--- config.mk ---
export PLATFORM = asap7
export DESIGN_NAME = int_sched
export DESIGN_NICKNAME = d
export VERILOG_FILES = /design/src/rtl/int_sched_pkg.sv /design/src/rtl/int_sched_tick_gen.sv /design/src/rtl/int_sched.sv
export SDC_FILE = /design/constraint.sdc
export NUM_CORES = 1
export LEC_CHECK = 0
export BUFFER_PORTS_ARGS = -buffer_cell BUFx2_ASAP7_75t_R
export CORE_ASPECT_RATIO = 1.75
export CORE_MARGIN = 1
export CORE_UTILIZATION = 60
export CORNER = TC
export DETAILED_ROUTE_END_ITERATION = 6
export PLACE_DENSITY_LB_ADDON = 0.3
export SLEW_MARGIN = 40
export SYNTH_ARGS = -nofsm -noshare
export SYNTH_HDL_FRONTEND = slang
export SYNTH_SLANG_ARGS = --single-unit
--- constraint.sdc ---
# times in ps, capacitances in fF
create_clock -name clk -period 940 [get_ports clk]
set_input_delay 94 -clock clk [delete_from_list [all_inputs] [get_ports clk]]
set_output_delay 94 -clock clk [all_outputs]
set_load 2 [all_outputs]
--- src/rtl/int_sched_pkg.sv ---
// Shared types and constants for the interrupter scheduler: state encoding,
// configuration widths, default timing parameters and period arithmetic.
package int_sched_pkg;

    localparam int CONF_PAR       = 8;
    localparam int PER_W          = 9;
    localparam int DEF_TICK_DIV   = 500;
    localparam int DEF_LOCK_TICKS = 64;

    typedef enum logic [3:0] {
        S_IDLE = 4'b0001,
        S_ON   = 4'b0010,
        S_OFF  = 4'b0100,
        S_LOCK = 4'b1000
    } state_e;

    // Period length in ticks: a rate code of 255 gives the shortest period (1).
    function automatic logic [PER_W-1:0] calc_per(input logic [CONF_PAR-1:0] freq);
        return 9'd256 - {1'b0, freq};
    endfunction

    // On-time is clamped so every period keeps at least one off tick.
    function automatic logic [PER_W-1:0] calc_on(input logic [CONF_PAR-1:0] freq,
                                                 input logic [CONF_PAR-1:0] pw);
        logic [PER_W-1:0] per_m1;
        per_m1 = calc_per(freq) - 9'd1;
        if ({1'b0, pw} < per_m1) begin
            return {1'b0, pw};
        end
        return per_m1;
    endfunction

endpackage

--- src/rtl/int_sched_tick_gen.sv ---
// Free-running prescaler: emits a one-clk tick at the terminal count of
// every TICK_DIV clocks, independent of scheduler state.
module int_sched_tick_gen
    import int_sched_pkg::*;
#(
    parameter int TICK_DIV = DEF_TICK_DIV
) (
    input  logic clk,
    input  logic rst,
    output logic tick
);

    localparam int CW = $clog2(TICK_DIV);

    logic [CW-1:0] cnt_q, cnt_d;

    always_comb begin
        tick  = (cnt_q == CW'(TICK_DIV - 1));
        cnt_d = tick ? '0 : cnt_q + 1'b1;
    end

    always_ff @(posedge clk or posedge rst) begin
        if (rst) begin
            cnt_q <= '0;
        end else begin
            cnt_q <= cnt_d;
        end
    end

endmodule

--- src/rtl/int_sched.sv ---
// Interrupter burst scheduler: periodic on/off gate timing in ticks, with
// synchronized over-current trips forcing a timed lockout.
module int_sched
    import int_sched_pkg::*;
#(
    parameter int TICK_DIV   = DEF_TICK_DIV,
    parameter int LOCK_TICKS = DEF_LOCK_TICKS
) (
    input  logic                clk,
    input  logic                rst,
    input  logic                en,
    input  logic                conf_vld,
    input  logic [CONF_PAR-1:0] conf_int_freq,
    input  logic [CONF_PAR-1:0] conf_int_pw,
    input  logic                ocd,
    output logic                int_out,
    output logic                lock,
    output logic [7:0]          ocd_cnt,
    output state_e              state_dbg
);

    logic tick;

    int_sched_tick_gen #(.TICK_DIV(TICK_DIV)) u_tick_gen (
        .clk  (clk),
        .rst  (rst),
        .tick (tick)
    );

    state_e              state_q, state_d;
    logic [PER_W-1:0]    cnt_q, cnt_d;
    logic [7:0]          lock_cnt_q, lock_cnt_d;
    logic [CONF_PAR-1:0] pend_freq_q, pend_freq_d, pend_pw_q, pend_pw_d;
    logic [CONF_PAR-1:0] act_freq_q, act_freq_d, act_pw_q, act_pw_d;
    logic                int_out_q, int_out_d, lock_q, lock_d;
    logic [7:0]          ocd_cnt_q, ocd_cnt_d;
    logic [2:0]          ocd_sync_q, ocd_sync_d;

    logic                trip, start;
    logic [PER_W-1:0]    act_per, act_on, nxt_on, cnt_inc;
    logic [7:0]          lock_inc;

    always_comb begin
        ocd_sync_d  = {ocd_sync_q[1:0], ocd};
        trip        = ocd_sync_q[1] & ~ocd_sync_q[2];
        act_per     = calc_per(act_freq_q);
        act_on      = calc_on(act_freq_q, act_pw_q);
        nxt_on      = calc_on(pend_freq_q, pend_pw_q);
        cnt_inc     = cnt_q + 1'b1;
        lock_inc    = lock_cnt_q + 1'b1;

        state_d     = state_q;
        cnt_d       = cnt_q;
        lock_cnt_d  = lock_cnt_q;
        act_freq_d  = act_freq_q;
        act_pw_d    = act_pw_q;
        ocd_cnt_d   = ocd_cnt_q;
        pend_freq_d = conf_vld ? conf_int_freq : pend_freq_q;
        pend_pw_d   = conf_vld ? conf_int_pw   : pend_pw_q;
        start       = 1'b0;

        // A trip outranks enable and every tick-driven transition.
        if (trip && state_q != S_LOCK) begin
            state_d    = S_LOCK;
            lock_cnt_d = '0;
            if (ocd_cnt_q != 8'hFF) begin
                ocd_cnt_d = ocd_cnt_q + 1'b1;
            end
        end else if (!en && (state_q == S_ON || state_q == S_OFF)) begin
            state_d = S_IDLE;
        end else if (tick) begin
            case (state_q)
                S_IDLE: start = en;
                S_ON: begin
                    cnt_d = cnt_inc;
                    if (cnt_inc == act_on) begin
                        state_d = S_OFF;
                    end
                end
                S_OFF: begin
                    if (cnt_inc == act_per) begin
                        start = 1'b1;
                    end else begin
                        cnt_d = cnt_inc;
                    end
                end
                S_LOCK: begin
                    lock_cnt_d = lock_inc;
                    if (lock_inc == 8'(LOCK_TICKS)) begin
                        if (en) begin
                            start = 1'b1;
                        end else begin
                            state_d = S_IDLE;
                        end
                    end
                end
                default: state_d = S_IDLE;
            endcase
        end

        // Period start takes the pending values as they were before this clk.
        if (start) begin
            act_freq_d = pend_freq_q;
            act_pw_d   = pend_pw_q;
            cnt_d      = '0;
            state_d    = (nxt_on != '0) ? S_ON : S_OFF;
        end

        int_out_d = (state_d == S_ON);
        lock_d    = (state_d == S_LOCK);
    end

    always_ff @(posedge clk or posedge rst) begin
        if (rst) begin
            state_q     <= S_IDLE;
            cnt_q       <= '0;
            lock_cnt_q  <= '0;
            pend_freq_q <= '0;
            pend_pw_q   <= '0;
            act_freq_q  <= '0;
            act_pw_q    <= '0;
            int_out_q   <= 1'b0;
            lock_q      <= 1'b0;
            ocd_cnt_q   <= '0;
            ocd_sync_q  <= '0;
        end else begin
            state_q     <= state_d;
            cnt_q       <= cnt_d;
            lock_cnt_q  <= lock_cnt_d;
            pend_freq_q <= pend_freq_d;
            pend_pw_q   <= pend_pw_d;
            act_freq_q  <= act_freq_d;
            act_pw_q    <= act_pw_d;
            int_out_q   <= int_out_d;
            lock_q      <= lock_d;
            ocd_cnt_q   <= ocd_cnt_d;
            ocd_sync_q  <= ocd_sync_d;
        end
    end

    assign int_out   = int_out_q;
    assign lock      = lock_q;
    assign ocd_cnt   = ocd_cnt_q;
    assign state_dbg = state_q;

endmodule

After elaboration in Yosys (flattened, before gate mapping)
Cells that the tools add are included.
{ "op_classes": {"addsub": 8, "multipliers": 0, "div": 0, "magnitude_cmp": 2, "n_eq_ne": 16, "shift": 0, "n_mux": 33, "n_bitwise": 2, "n_reduce_logical": 13} }
{ "ops": {"columns": ["operator", "count"], "rows": [
  ["$mux 9", 10],
  ["$mux 8", 4],
  ["$mux 4", 7],
  ["$add 9x1->9 const B", 2],
  ["$eq 9x9->1", 2],
  ["$lt 8x9->1", 2],
  ["$pmux 9 s2", 1],
  ["$sub 9x1->9 const B", 2],
  ["$sub 9x8->9 const A", 2],
  ["$add 8x1->8 const B", 2],
  ["$pmux 4 s3", 1],
  ["$eq 9x9->1 const B", 1],
  ["$reduce_bool 9->1", 1],
  ["$eq 4x2->1 const B", 2],
  ["$eq 4x4->1 const B", 2],
  ["$eq 8x7->1 const B", 1],
  ["$mux 1", 8],
  ["$ne 8x8->1 const B", 1],
  ["$ne 2x2->1 const B", 3],
  ["$reduce_bool 2->1", 3],
  ["$reduce_and 5->1", 1],
  ["$eq 4x1->1 const B", 1],
  ["$eq 4x3->1 const B", 1],
  ["$ne 4x4->1 const B", 1],
  ["other kinds (12)", 13]
]} }
{ "totals": {"register_bits": 75, "latchBits": 0, "ramBits": 0, "mem_bits_ro": 0, "in_bits": 21, "wordCells": 86, "mem_count": 0} }

Depth between registers and ports, before layout
Gate-level depths: netlist of the first run.
{ "depth": {"word_depth": 13, "mapped_depth": 13, "ltp_nobuf": 10} }

Cells and area by module
A second synthesis of the first run with hierarchy kept.
{ "hier_totals": {"hier_cells": 482, "hier_area_um2": 67.141} }
{ "by_module_without_submodules": {"columns": ["mod", "instances", "cells_per_inst", "area_each_um2", "seq_area_each_um2"], "rows": [
  ["int_sched", 1, 445, 60.813, 25.019],
  ["int_sched_tick_gen", 1, 37, 6.328, 3.412]
]} }

Worst setup path before layout of the first run
OpenSTA, ideal clock, no wires.
{ "synth_path": {"path_kind": "register to register", "start": "register cnt_q[2]", "end": "register int_out_q (netlist: int_out)", "setup_time_ps": 19.7, "arrival_ps": 465.5, "t_required_ps": 920.3, "setup_slack_ps": 454.8, "stages_incl_launch_ff": 13, "synth_period_minus_slack_ps": 485.2, "cell_sequence": "DFFASRHQNx1 > OR5x1 > OR3x1 > BUFx6f > AND2x4 > XNOR2x1 > OR5x1 > OA21x2 > OR5x1 > BUFx3 > AOI211x1 > AO211x2 > AND3x2"} }
{ "synth_between": {"elab_chain_cells": 9, "word_cells_on_any_way": 15, "classes_between": "add/sub: 1; eq/ne: 3; mux: 11"} }
{ "synth_lines": {"columns": ["element", "line_no", "text"], "rows": [
  ["start, declared", "int_sched.sv:31", "logic [PER_W-1:0] cnt_q, cnt_d;"],
  ["start signal, assigned", "int_sched.sv:128", "cnt_q <= cnt_d;"],
  ["$add 9x1->9 *", "int_sched.sv:49", "cnt_inc = cnt_q + 1'b1;"],
  ["$eq 9x9->1 (on tied branches)", "int_sched.sv:76, int_sched.sv:81", null],
  ["$mux 4 / $mux 1 (equally long branches)", "int_sched.sv:76, int_sched.sv:81", null],
  ["$pmux 4 s3 / $pmux 1 s3 (equally long branches)", "int_sched.sv:72", "case (state_q)"],
  ["$mux 4 / $mux 1 (equally long branches)", "int_sched.sv:71", "end else if (tick) begin"],
  ["$mux 4 / $mux 1 (equally long branches)", "int_sched.sv:69", "end else if (!en && (state_q == S_ON || state_q == S_OFF)) begin"],
  ["$mux 4 / $mux 1 (equally long branches)", "int_sched.sv:63", "if (trip && state_q != S_LOCK) begin"],
  ["$mux 4 *", "int_sched.sv:102", "if (start) begin"],
  ["net state_d[1]", "int_sched.sv:30", "state_e state_q, state_d;"],
  ["$eq 4x2->1 *", "int_sched.sv:109", "int_out_d = (state_d == S_ON);"],
  ["net int_out_d", "int_sched.sv:35", "logic int_out_q, int_out_d, lock_q, lock_d;"],
  ["end signal, assigned", "int_sched.sv:134", "int_out_q <= int_out_d;"],
  ["end, declared", "int_sched.sv:35", null]
]} }
Mark *: on every way through the listed nets, which the timed path passes. The rest lies on a longest branch.
A chain may end at the register's enable or synchronous reset.

Worst setup path in the final report of the first run
{ "layout_path": {"start": "register cnt_q[1]", "end": "register act_freq_q[7]"} }
{ "layout_between": {"elab_chain_cells": 7} }
{ "layout_lines": {"columns": ["element", "line_no", "text"], "rows": [
  ["$add 9x1->9", "int_sched.sv:49", null],
  ["$eq 9x9->1", "int_sched.sv:81", "if (cnt_inc == act_per) begin"],
  ["$mux 1", "int_sched.sv:81", null],
  ["$pmux 1 s3", "int_sched.sv:72", null],
  ["$mux 1", "int_sched.sv:71", null],
  ["$mux 1", "int_sched.sv:69", null],
  ["$mux 1", "int_sched.sv:63", null],
  ["end signal, assigned", "int_sched.sv:132", "act_freq_q <= act_freq_d;"],
  ["end, declared", "int_sched.sv:34", "logic [CONF_PAR-1:0] act_freq_q, act_freq_d, act_pw_q, act_pw_d;"]
]} }
Every way passes these cells.

==> results of run 1 <==
## per-stage QoR
step / area (um2) / hold slack (ps)
finish: 77.5 / 31.7
global route: 77.5 / 26.8
CTS: 76.8 / 30.5
global placement: 75.0 / 48.8
floorplan: 71.3 / 46.6
detailed placement: 75.0 / 51.0
## worst max path at each step
stage,to,slack [ps],cells after the start
3_3_place_gp,act_freq_q[7],365,10
4_1_cts,act_freq_q[6],353,10
3_5_place_dp,int_out,356,10
5_1_grt,act_freq_q[7],334,10
6_report,act_freq_q[7],351,10
2_1_floorplan,int_out,455,12
## cell usage in the layout, fill, tap and decap left out, types with 5 or more instances in the layout
cell and n:
XNOR2x2 21, NOR2x1 12, AO21x1 11, OR3x1 20
DFFASRHQNx1 75, INVx1 76, MAJx2 5, XOR2x2 13
OR5x1 10, OA211x2 14, TIEHIx1 75, BUFx2 36
OAI21x1 15, AND3x1 20, NAND2x1 50, OR4x1 10
OA21x2 46, AOI21x1 6, AND2x2 17, BUFx4 10
OR2x2 13
## final cells by class
type / instances / share of cell area (%)
Tie cell: 75 / 4.23
Timing Repair Buffer: 38 / 4.27
Tap cell: 102 / 3.84
Multi-Input combinational cell: 315 / 44.2
Clock buffer: 15 / 2.39
Inverter: 77 / 4.37
Sequential cell: 75 / 36.7
## flip-flops by register name, indices dropped and copies added, names as in the netlist
signal            count
act_freq_q            8
cnt_q                 9
ocd_cnt               8
ocd_sync_q            3
lock                  1
state_dbg             4
pend_freq_q           8
pend_pw_q             8
act_pw_q              8
lock_cnt_q            8
u_tick_gen.cnt_q      9
int_out               1
## metal layers
layer,vias up,GRT usage [%]
M1,1768,-
M2,2501,16.6
M3,153,22.5
M4,13,2.63
M5,0,2.25
M6,0,0
M7,-,0
## power by group through the flow
stage	logic [mW]	registers, mW	clock network, mW
after floorplan	0.0208	0.0827	0
after global placement	0.0267	0.0832	0
after detailed placement	0.0270	0.0833	0
after CTS	0.0271	0.0812	0.0664
after global routing	0.0297	0.0815	0.0693
final	0.0279	0.0811	0.0663
## critical path, cell delays in order (launching register included)
cell and delay [ps]:
DFFASRHQNx1 95, OR5x1 71, OR3x1 57, AND2x4 34, XNOR2x1 19, OR5x1 43
OA21x2 27, OR5x1 101, BUFx3 67, NAND2x1 22, OA21x2 25
## kinds of logic after synthesis
family	after synthesis	synth area share (%)
other	1	0.0642
AO/OA/AOI/OAI	113	19.1
XOR/XNOR	35	8.27
buffers and inverters	102	7.88
adder cells (fa/ha/maj)	5	0.964
AND/OR/NAND/NOR	162	21.9
flip-flops	75	41.8
## synthesized netlist by cell type, types with 5 or more instances
cell type	instances	area, um2
AND2x2	17	1.49
AND3x1	20	1.75
AO21x1	11	0.962
AOI21x1	6	0.700
BUFx2	21	1.53
DFFASRHQNx1	75	28.4
INVx1	77	3.37
MAJx2	5	0.656
NAND2x1	50	4.37
NOR2x1	12	1.05
OA211x2	14	1.63
OA21x2	46	4.69
OAI21x1	15	1.75
OR2x2	13	1.14
OR3x1	20	1.75
OR4x1	10	1.02
OR5x1	10	1.17
XNOR2x2	21	3.37
XOR2x2	13	2.08
==> results.json, run 1 <==
{
  "place_inst": 680,
  "ctsResizeCount": 0,
  "grt_setup_unrepaired": "no",
  "cts-root-buf": "BUFx4",
  "clockBufferDepth": 2,
  "worst_clock_skew_ps": 5.00,
  "highest_layer": "M5",
  "final_cells": 697,
  "synth_warnings": 1,
  "post-route-util_pct": 70.4,
  "antennaDiodeCount": 0,
  "ctsHoldBuffers": 0,
  "cap_violations": 0,
  "power_mw": 0.175,
  "worstPathArrival_ps": 634,
  "pre_cts_slack_ps": 356,
  "syn-mean-instance-area_um2": 0.138,
  "ys_seq_area_share_pct": 41.8,
  "drt_first_pass_iters": 4,
  "rows": 51,
  "clock_latency_ps": 63,
  "hold_start": "ocd",
  "initial_core_util_pct": 61.9,
  "via_count": 4435,
  "m4WireLength_um": 68,
  "clkPwrFrac_pct": 37.8,
  "required_ps": 985,
  "switchingPower_mw": 0.0501,
  "detail-route-antenna-nets": 0,
  "m2_length_um": 362,
  "whs_path_depth": 1,
  "die_area_um2": 162,
  "async_reset_ff_share_pct": 100,
  "drive_above_1_share_pct": 31.9,
  "wl_per_cell_um": 1.67,
  "r2r_end": "act_freq_q[7]",
  "via_per_inst": 6.36,
  "drtIter0Drc": 83,
  "grt_pass1_vias": 4277,
  "relSlewSlack_pct": 54.0,
  "tightest_slew_ps": 147,
  "gp_congestion": 0.598,
  "netlist_area_um2": 68.1,
  "cts.sinks": 75,
  "max_freq_mhz": 1700,
  "ir_drop_mv": 0.893,
  "ys_ff_latch": 75,
  "period_share_pct": 62.6,
  "syn_inst": 493,
  "grt_pass1_wl_um": 1940,
  "switching_share_pct": 28.6,
  "setup-tns-final_ps": 0,
  "multi_input_comb_area_um2": 34.2,
  "worstSetupPathType": "flop to flop",
  "period_needed_ps": 589,
  "finalMaxSlewViolations": 0,
  "die_h_um": 16.1,
  "io_buffers": 34,
  "ios": 35,
  "core_area_um2": 110,
  "die_w_um": 10.1,
  "gr-total-overflow": 0,
  "p_int_mw": 0.125,
  "ys.flop_type": "DFFASRHQNx1",
  "wl_m3_um": 709,
  "power_density_nw_per_um2": 2260,
  "drc_errors": 0,
  "cp-startpoint": "cnt_q[1]",
  "post-cts-setup-buffers": 0,
  "p_seq_share_pct": 46.2,
  "cts_made_buffers": 9,
  "cts_tree": "done",
  "combPwrFrac_pct": 15.9,
  "hold_end": "ocd_sync_q[0]",
  "crit_path_end_kind": "flop",
  "critPathMaxFanout": 28,
  "p_leak_nw": 63.4,
  "hold_viol": 0,
  "dp_hpwl_um": 899,
  "rrSetupSlack_ps": 351,
  "grtUsageTotal_pct": 9.20,
  "start_kind": "flop",
  "reg2reg_depth": 10,
  "setup_violations": 0,
  "seqCellArea_um2": 28.4,
  "r2r_start": "cnt_q[1]",
  "cts-htree-levels": 3,
  "syn_to_final_growth_pct": 13.8,
  "hold_path_class": "input pin to flop",
  "drt-total-wl_um": 1160,
  "clkTransAtPathRegs_ps": 22,
  "layout.nets": 612,
  "status": "finished clean",
  "worst_slack_ps": 351,
  "grt_max_degree": 76,
  "fill_cells": 570,
  "ys_types": 40
}
Power figures use the tool's default switching activity.
==> inputs of run 2 (changes only) <==
==> constraint.sdc (replaced) <==
# times in ps, capacitances in fF
create_clock -name clk -period 590 [get_ports clk]
set_input_delay 59 -clock clk [delete_from_list [all_inputs] [get_ports clk]]
set_output_delay 59 -clock clk [all_outputs]
set_load 2 [all_outputs]
==> run 2 against run 1 <==
Compared with the run above:
- register-to-register slack worse by 280 ps
- flip-flop and latch count unchanged
- core utilization down 0.25 points
- critical path type unchanged
- largest power group unchanged
- highest routed layer unchanged
==> results.json, run 2 (same netlist as run 1, synthesis figures left out) <==
{
  "initial_core_util_pct": 61.9,
  "combPwrFrac_pct": 16.2,
  "finalMaxSlewViolations": 0,
  "max_freq_mhz": 1920,
  "gp_congestion": 0.583,
  "io_buffers": 34,
  "m4WireLength_um": 70,
  "layout.nets": 617,
  "clkPwrFrac_pct": 35.7,
  "cts-htree-levels": 3,
  "drtIter0Drc": 87,
  "p_seq_share_pct": 48.1,
  "period_share_pct": 88.5,
  "clkTransAtPathRegs_ps": 26,
  "start_kind": "flop",
  "ir_drop_mv": 1.12,
  "seqCellArea_um2": 28.4,
  "worst_clock_skew_ps": 5.23,
  "fin_hold_ws_ps": 9.39,
  "switching_share_pct": 32.4,
  "hold_viol": 0,
  "clock_latency_ps": 65,
  "setup-tns-final_ps": 0,
  "syn_to_final_growth_pct": 13.4,
  "via_per_inst": 6.38,
  "die_area_um2": 162,
  "grt_setup_unrepaired": "no",
  "multi_input_comb_area_um2": 34.2,
  "detail-route-antenna-nets": 0,
  "reg_top3": "cnt_q: 9 flops, u_tick_gen.cnt_q: 9 flops",
  "ios": 35,
  "cts_tree": "done",
  "drt-total-wl_um": 1170,
  "wl_per_cell_um": 1.66,
  "die_h_um": 16.1,
  "relSlewSlack_pct": 45.7,
  "period_needed_ps": 522,
  "cap_violations": 0,
  "wl_m3_um": 706,
  "clockBufferDepth": 2,
  "grtUsageTotal_pct": 9.19,
  "layout_common_cells": "76 x INVx1, 75 x DFFASRHQNx1, 75 x TIEHIx1, 50 x NAND2x1, 46 x OA21x2",
  "p_int_mw": 0.181,
  "p_leak_nw": 63.3,
  "tightest_slew_ps": 174,
  "required_ps": 638,
  "gr-total-overflow": 0,
  "antennaDiodeCount": 0,
  "via_count": 4483,
  "worstSetupPathType": "flop to flop",
  "drc_errors": 0,
  "die_w_um": 10.1,
  "grt_max_degree": 41,
  "cts-root-buf": "BUFx4",
  "fill_cells": 577,
  "drive_above_1_share_pct": 32.6,
  "grt_pass1_vias": 4329,
  "cts.sinks": 75,
  "core_area_um2": 110,
  "hold_path_class": "input pin to flop",
  "setup_violations": 0,
  "critPathMaxFanout": 26,
  "grt_pass1_wl_um": 1950,
  "rows": 51,
  "m2_length_um": 363,
  "drt_first_pass_iters": 3,
  "worstPathArrival_ps": 569,
  "final_common_cell": "INVx1",
  "switchingPower_mw": 0.0868,
  "crit_path_end_kind": "flop",
  "dp_hpwl_um": 922,
  "cts_made_buffers": 9,
  "status": "finished clean",
  "ctsResizeCount": 0,
  "power_density_nw_per_um2": 3470
}
run 2: cell count changes in the layout (fill, tap and decap cells not counted), sizes merged:
cell | before | now
INV | 77 | 82
BUF | 53 | 54
run 2: worst max-delay path, cell delays in order (launching register included):
cell and delay, ps:
DFFASRHQNx1 85, OR5x1 68, OR3x1 57, AND2x4 34, XNOR2x1 19, OR5x1 43, OA21x2 26, OR5x1 65
BUFx3 50, NAND2x1 22, OA21x2 25
run 2: metal layers:
layer	vias up	global-route usage, %	share of wire, %
M1	1779	-	-
M2	2529	16.6	31
M3	151	22.2	60
M4	24	2.50	6.0
M5	0	2.65	2.3
M6	0	0	0
M7	-	0	0
run 2: final timing paths:
kind	startpoint	endpoint	slack, ps	depth (start not counted)
worst max-delay path	cnt_q[2]	act_freq_q[3]	68	10
worst min-delay path	ocd	ocd_sync_q[0]	9	2
worst max register to register	cnt_q[2]	act_freq_q[3]	68	10
worst min register to register	ocd_sync_q[0]	ocd_sync_q[1]	47	1
max in group asynchronous	rst	cnt_q[6]	437	3
min in group asynchronous	rst	ocd_sync_q[0]	28	2
run 2: area by class of cell:
cell class | instances | area share, %
clock buffer | 11 | 1.55
timing repair buffer | 43 | 4.21
sequential | 75 | 36.8
clock inverter | 5 | 0.567
tie | 75 | 4.25
inverter | 77 | 4.38
tap | 102 | 3.85
multi-input combinational | 315 | 44.4
run 2: through the flow:
step | utilization, % | power (mW) | instance area, um2 | cells | setup slack, ps
after floorplan | - | 0.165 | 71.3 | 567 | 105
after global placement | 68.6 | 0.175 | 75.5 | 686 | 83.3
after detailed placement | 68.6 | 0.176 | 75.5 | 686 | 76.7
after CTS | 70.2 | 0.269 | 77.2 | 703 | 70.3
after global routing | 70.2 | 0.276 | 77.2 | 703 | 58.2
final | 70.2 | 0.268 | 77.2 | 703 | 68.0
run 2: power by group through the flow:
stage                     Combinational [mW]  Sequential, mW  Clock, mW
final                                 0.0434           0.129     0.0957
after detailed placement              0.0431           0.133          0
after floorplan                       0.0331           0.132          0
after CTS                             0.0434           0.129     0.0960
after global placement                0.0425           0.132          0
after global routing                  0.0459           0.130      0.100
run 2: repair_timing:
action / CTS / global route
endpoints found under the hold margin: 1 / 0
hold buffers: 1 / 0
setup buffers: 0 / 0
==> inputs of run 3 (changes only) <==
--- a/config.mk
+++ b/config.mk
@@ -8,7 +8,7 @@
 export BUFFER_PORTS_ARGS = -buffer_cell BUFx2_ASAP7_75t_R
 export CORE_ASPECT_RATIO = 1.75
 export CORE_MARGIN = 1
-export CORE_UTILIZATION = 60
+export CORE_UTILIZATION = 30
 export CORNER = TC
 export DETAILED_ROUTE_END_ITERATION = 6
 export PLACE_DENSITY_LB_ADDON = 0.3
==> constraint.sdc (replaced) <==
# times in ps, capacitances in fF
create_clock -name clk -period 590 [get_ports clk]
set_input_delay 88.5 -clock clk [delete_from_list [all_inputs] [get_ports clk]]
set_output_delay 88.5 -clock clk [all_outputs]
set_load 2 [all_outputs]
==> run 3 against run 2 <==
Compared with the run above:
- fmax down 0.21%
- worst setup slack worse by 1.1 ps
- clock skew down 0.59 ps
- non-clock buffer count unchanged
- wire length up 4.7%
- flip-flop and latch count unchanged
- cell area up 2.1%
- power up 0.19%
- critical path type unchanged
- largest cell class unchanged
- highest routed layer unchanged
==> results.json, run 3 (same netlist as run 1, synthesis figures left out) <==
{
  "status": "finished clean",
  "cts-htree-levels": 3,
  "wl_m3_um": 710,
  "die_area_um2": 294,
  "worstSetupPathType": "flop to flop",
  "gr-total-overflow": 0,
  "power_mw": 0.269,
  "ir_drop_mv": 0.796,
  "drt_first_pass_iters": 3,
  "grt_pass1_vias": 4230,
  "gp_congestion": 0.558,
  "cts-root-buf": "BUFx4",
  "fill_cells": 1093,
  "hold_viol": 0,
  "final_area_um2": 78.8,
  "cts_made_buffers": 9,
  "grt_setup_unrepaired": "no",
  "io_buffers": 34,
  "setup_violations": 0,
  "cp_common_cell": "OR5x1",
  "via_per_inst": 6.00,
  "ios": 35,
  "finalMaxSlewViolations": 0,
  "via_count": 4479,
  "antennaDiodeCount": 0,
  "grt_pass1_wl_um": 2010,
  "reg_top3": "cnt_q: 9 flops, u_tick_gen.cnt_q: 9 flops",
  "dp_hpwl_um": 942,
  "clock_latency_ps": 65,
  "grt_max_degree": 40,
  "die_w_um": 13.4,
  "crit_path_top_delay_cell": "DFFASRHQNx1",
  "max_stage_delay_ps": 85,
  "syn_to_final_growth_pct": 15.7,
  "period_needed_ps": 523,
  "cap_violations": 0,
  "hold_path_class": "input pin to async pin",
  "worst_clock_skew_ps": 4.64,
  "clockBufferDepth": 2,
  "max_freq_mhz": 1910,
  "ctsResizeCount": 0,
  "fin_hold_ws_ps": 19.7,
  "worstPathArrival_ps": 570,
  "start_kind": "flop",
  "tightest_slew_ps": 132,
  "required_ps": 637,
  "drt-total-wl_um": 1220,
  "postPlaceCellArea_um2": 76.7,
  "critPathMaxFanout": 8,
  "reg2reg_depth": 10,
  "period_share_pct": 88.7,
  "core_area_um2": 224,
  "cp_cell_sequence": "OR5x1 > OR3x1 > AND2x4 > XNOR2x1 > OR5x1 > OA21x2 > OR5x1 > AOI211x1 > AO211x2 > AND3x2",
  "clkTransAtPathRegs_ps": 24,
  "crit_path_end_kind": "flop",
  "relSlewSlack_pct": 58.7,
  "wl_per_cell_um": 1.64,
  "cts_tree": "done",
  "p_leak_nw": 63.7,
  "m4WireLength_um": 71,
  "grtUsageTotal_pct": 5.31,
  "drc_errors": 0,
  "drive_above_1_share_pct": 32.5,
  "drtIter0Drc": 56,
  "layout.nets": 617,
  "post-cts-setup-buffers": 0,
  "die_h_um": 21.9,
  "detail-route-antenna-nets": 0,
  "rows": 73,
  "cts.sinks": 75,
  "initial_core_util_pct": 30.5,
  "setup-tns-final_ps": 0,
  "post-route-util_pct": 35.3,
  "layout_common_cells": "76 x INVx1, 75 x DFFASRHQNx1, 75 x TIEHIx1, 50 x NAND2x1, 46 x OA21x2",
  "ctsHoldBuffers": 0,
  "m2_length_um": 423,
  "power_density_nw_per_um2": 3410,
  "final_common_cell": "INVx1"
}
-- run 3: cell types whose count changed in the layout (fill, tap and decap cells not counted) --
| cell | before | now |
|---|---|---|
| BUFx3 | 8 | 7 |
| BUFx12f | 0 | 1 |
| BUFx10 | 1 | 0 |
| BUFx2 | 36 | 35 |
| BUFx12 | 0 | 1 |
| BUFx8 | 0 | 2 |
| INVx3 | 2 | 1 |
| INVx4 | 1 | 0 |
-- run 3: layout make-up --
type	instances	area, um2	area share, %
Clock buffer	12	1.34	1.70
Clock inverter	3	0.277	0.352
Inverter	77	3.38	4.29
Multi-Input combinational cell	315	34.2	43.5
Sequential cell	75	28.4	36.1
Tap cell	146	4.26	5.40
Tie cell	75	3.28	4.16
Timing Repair Buffer	43	3.59	4.55
-- run 3: critical path, delay by kind of cell, from the launching register on --
family           cells  cell delay (ps)
AND/OR/NAND/NOR      6              296
AO/OA/AOI/OAI        3              101
flip-flops           1               85
XOR/XNOR             1               20
-- run 3: per-layer routing --
layer / global-route usage [%] / vias to the layer above / share of wire (%)
M1: - / 1778 / -
M2: 9.91 / 2525 / 35
M3: 12.4 / 160 / 58
M4: 1.81 / 16 / 5.8
M5: 1.35 / 0 / 1.5
M6: 0 / 0 / 0
M7: 0 / - / 0
-- run 3: stage by stage --
step,instances,setup slack (ps)
after floorplan,567,105
after global placement,729,81.9
after detailed placement,729,71.6
after CTS,744,67.7
after global routing,746,51.6
final,746,66.9
-- run 3: path summary, 6_finish.rpt --
| path | endpoint | slack, ps | start |
|---|---|---|---|
| worst max-delay path | int_out | 67 | cnt_q[2] |
| worst min-delay path | u_tick_gen.cnt_q[5] | 20 | rst |
| worst max register to register | int_out | 67 | cnt_q[2] |
| worst min register to register | ocd_sync_q[1] | 48 | ocd_sync_q[0] |
| max in group asynchronous | pend_pw_q[7] | 460 | rst |
| min in group clk | ocd_sync_q[0] | 23 | ocd |
-- run 3: where the power goes --
| part | leakage, nW | switching [mW] | total (mW) | internal (mW) |
|---|---|---|---|---|
| Sequential | 13.2 | 0.00772 | 0.129 | 0.121 |
| Clock | 1.95 | 0.0522 | 0.0953 | 0.0431 |
| Combinational | 48.6 | 0.0238 | 0.0443 | 0.0204 |
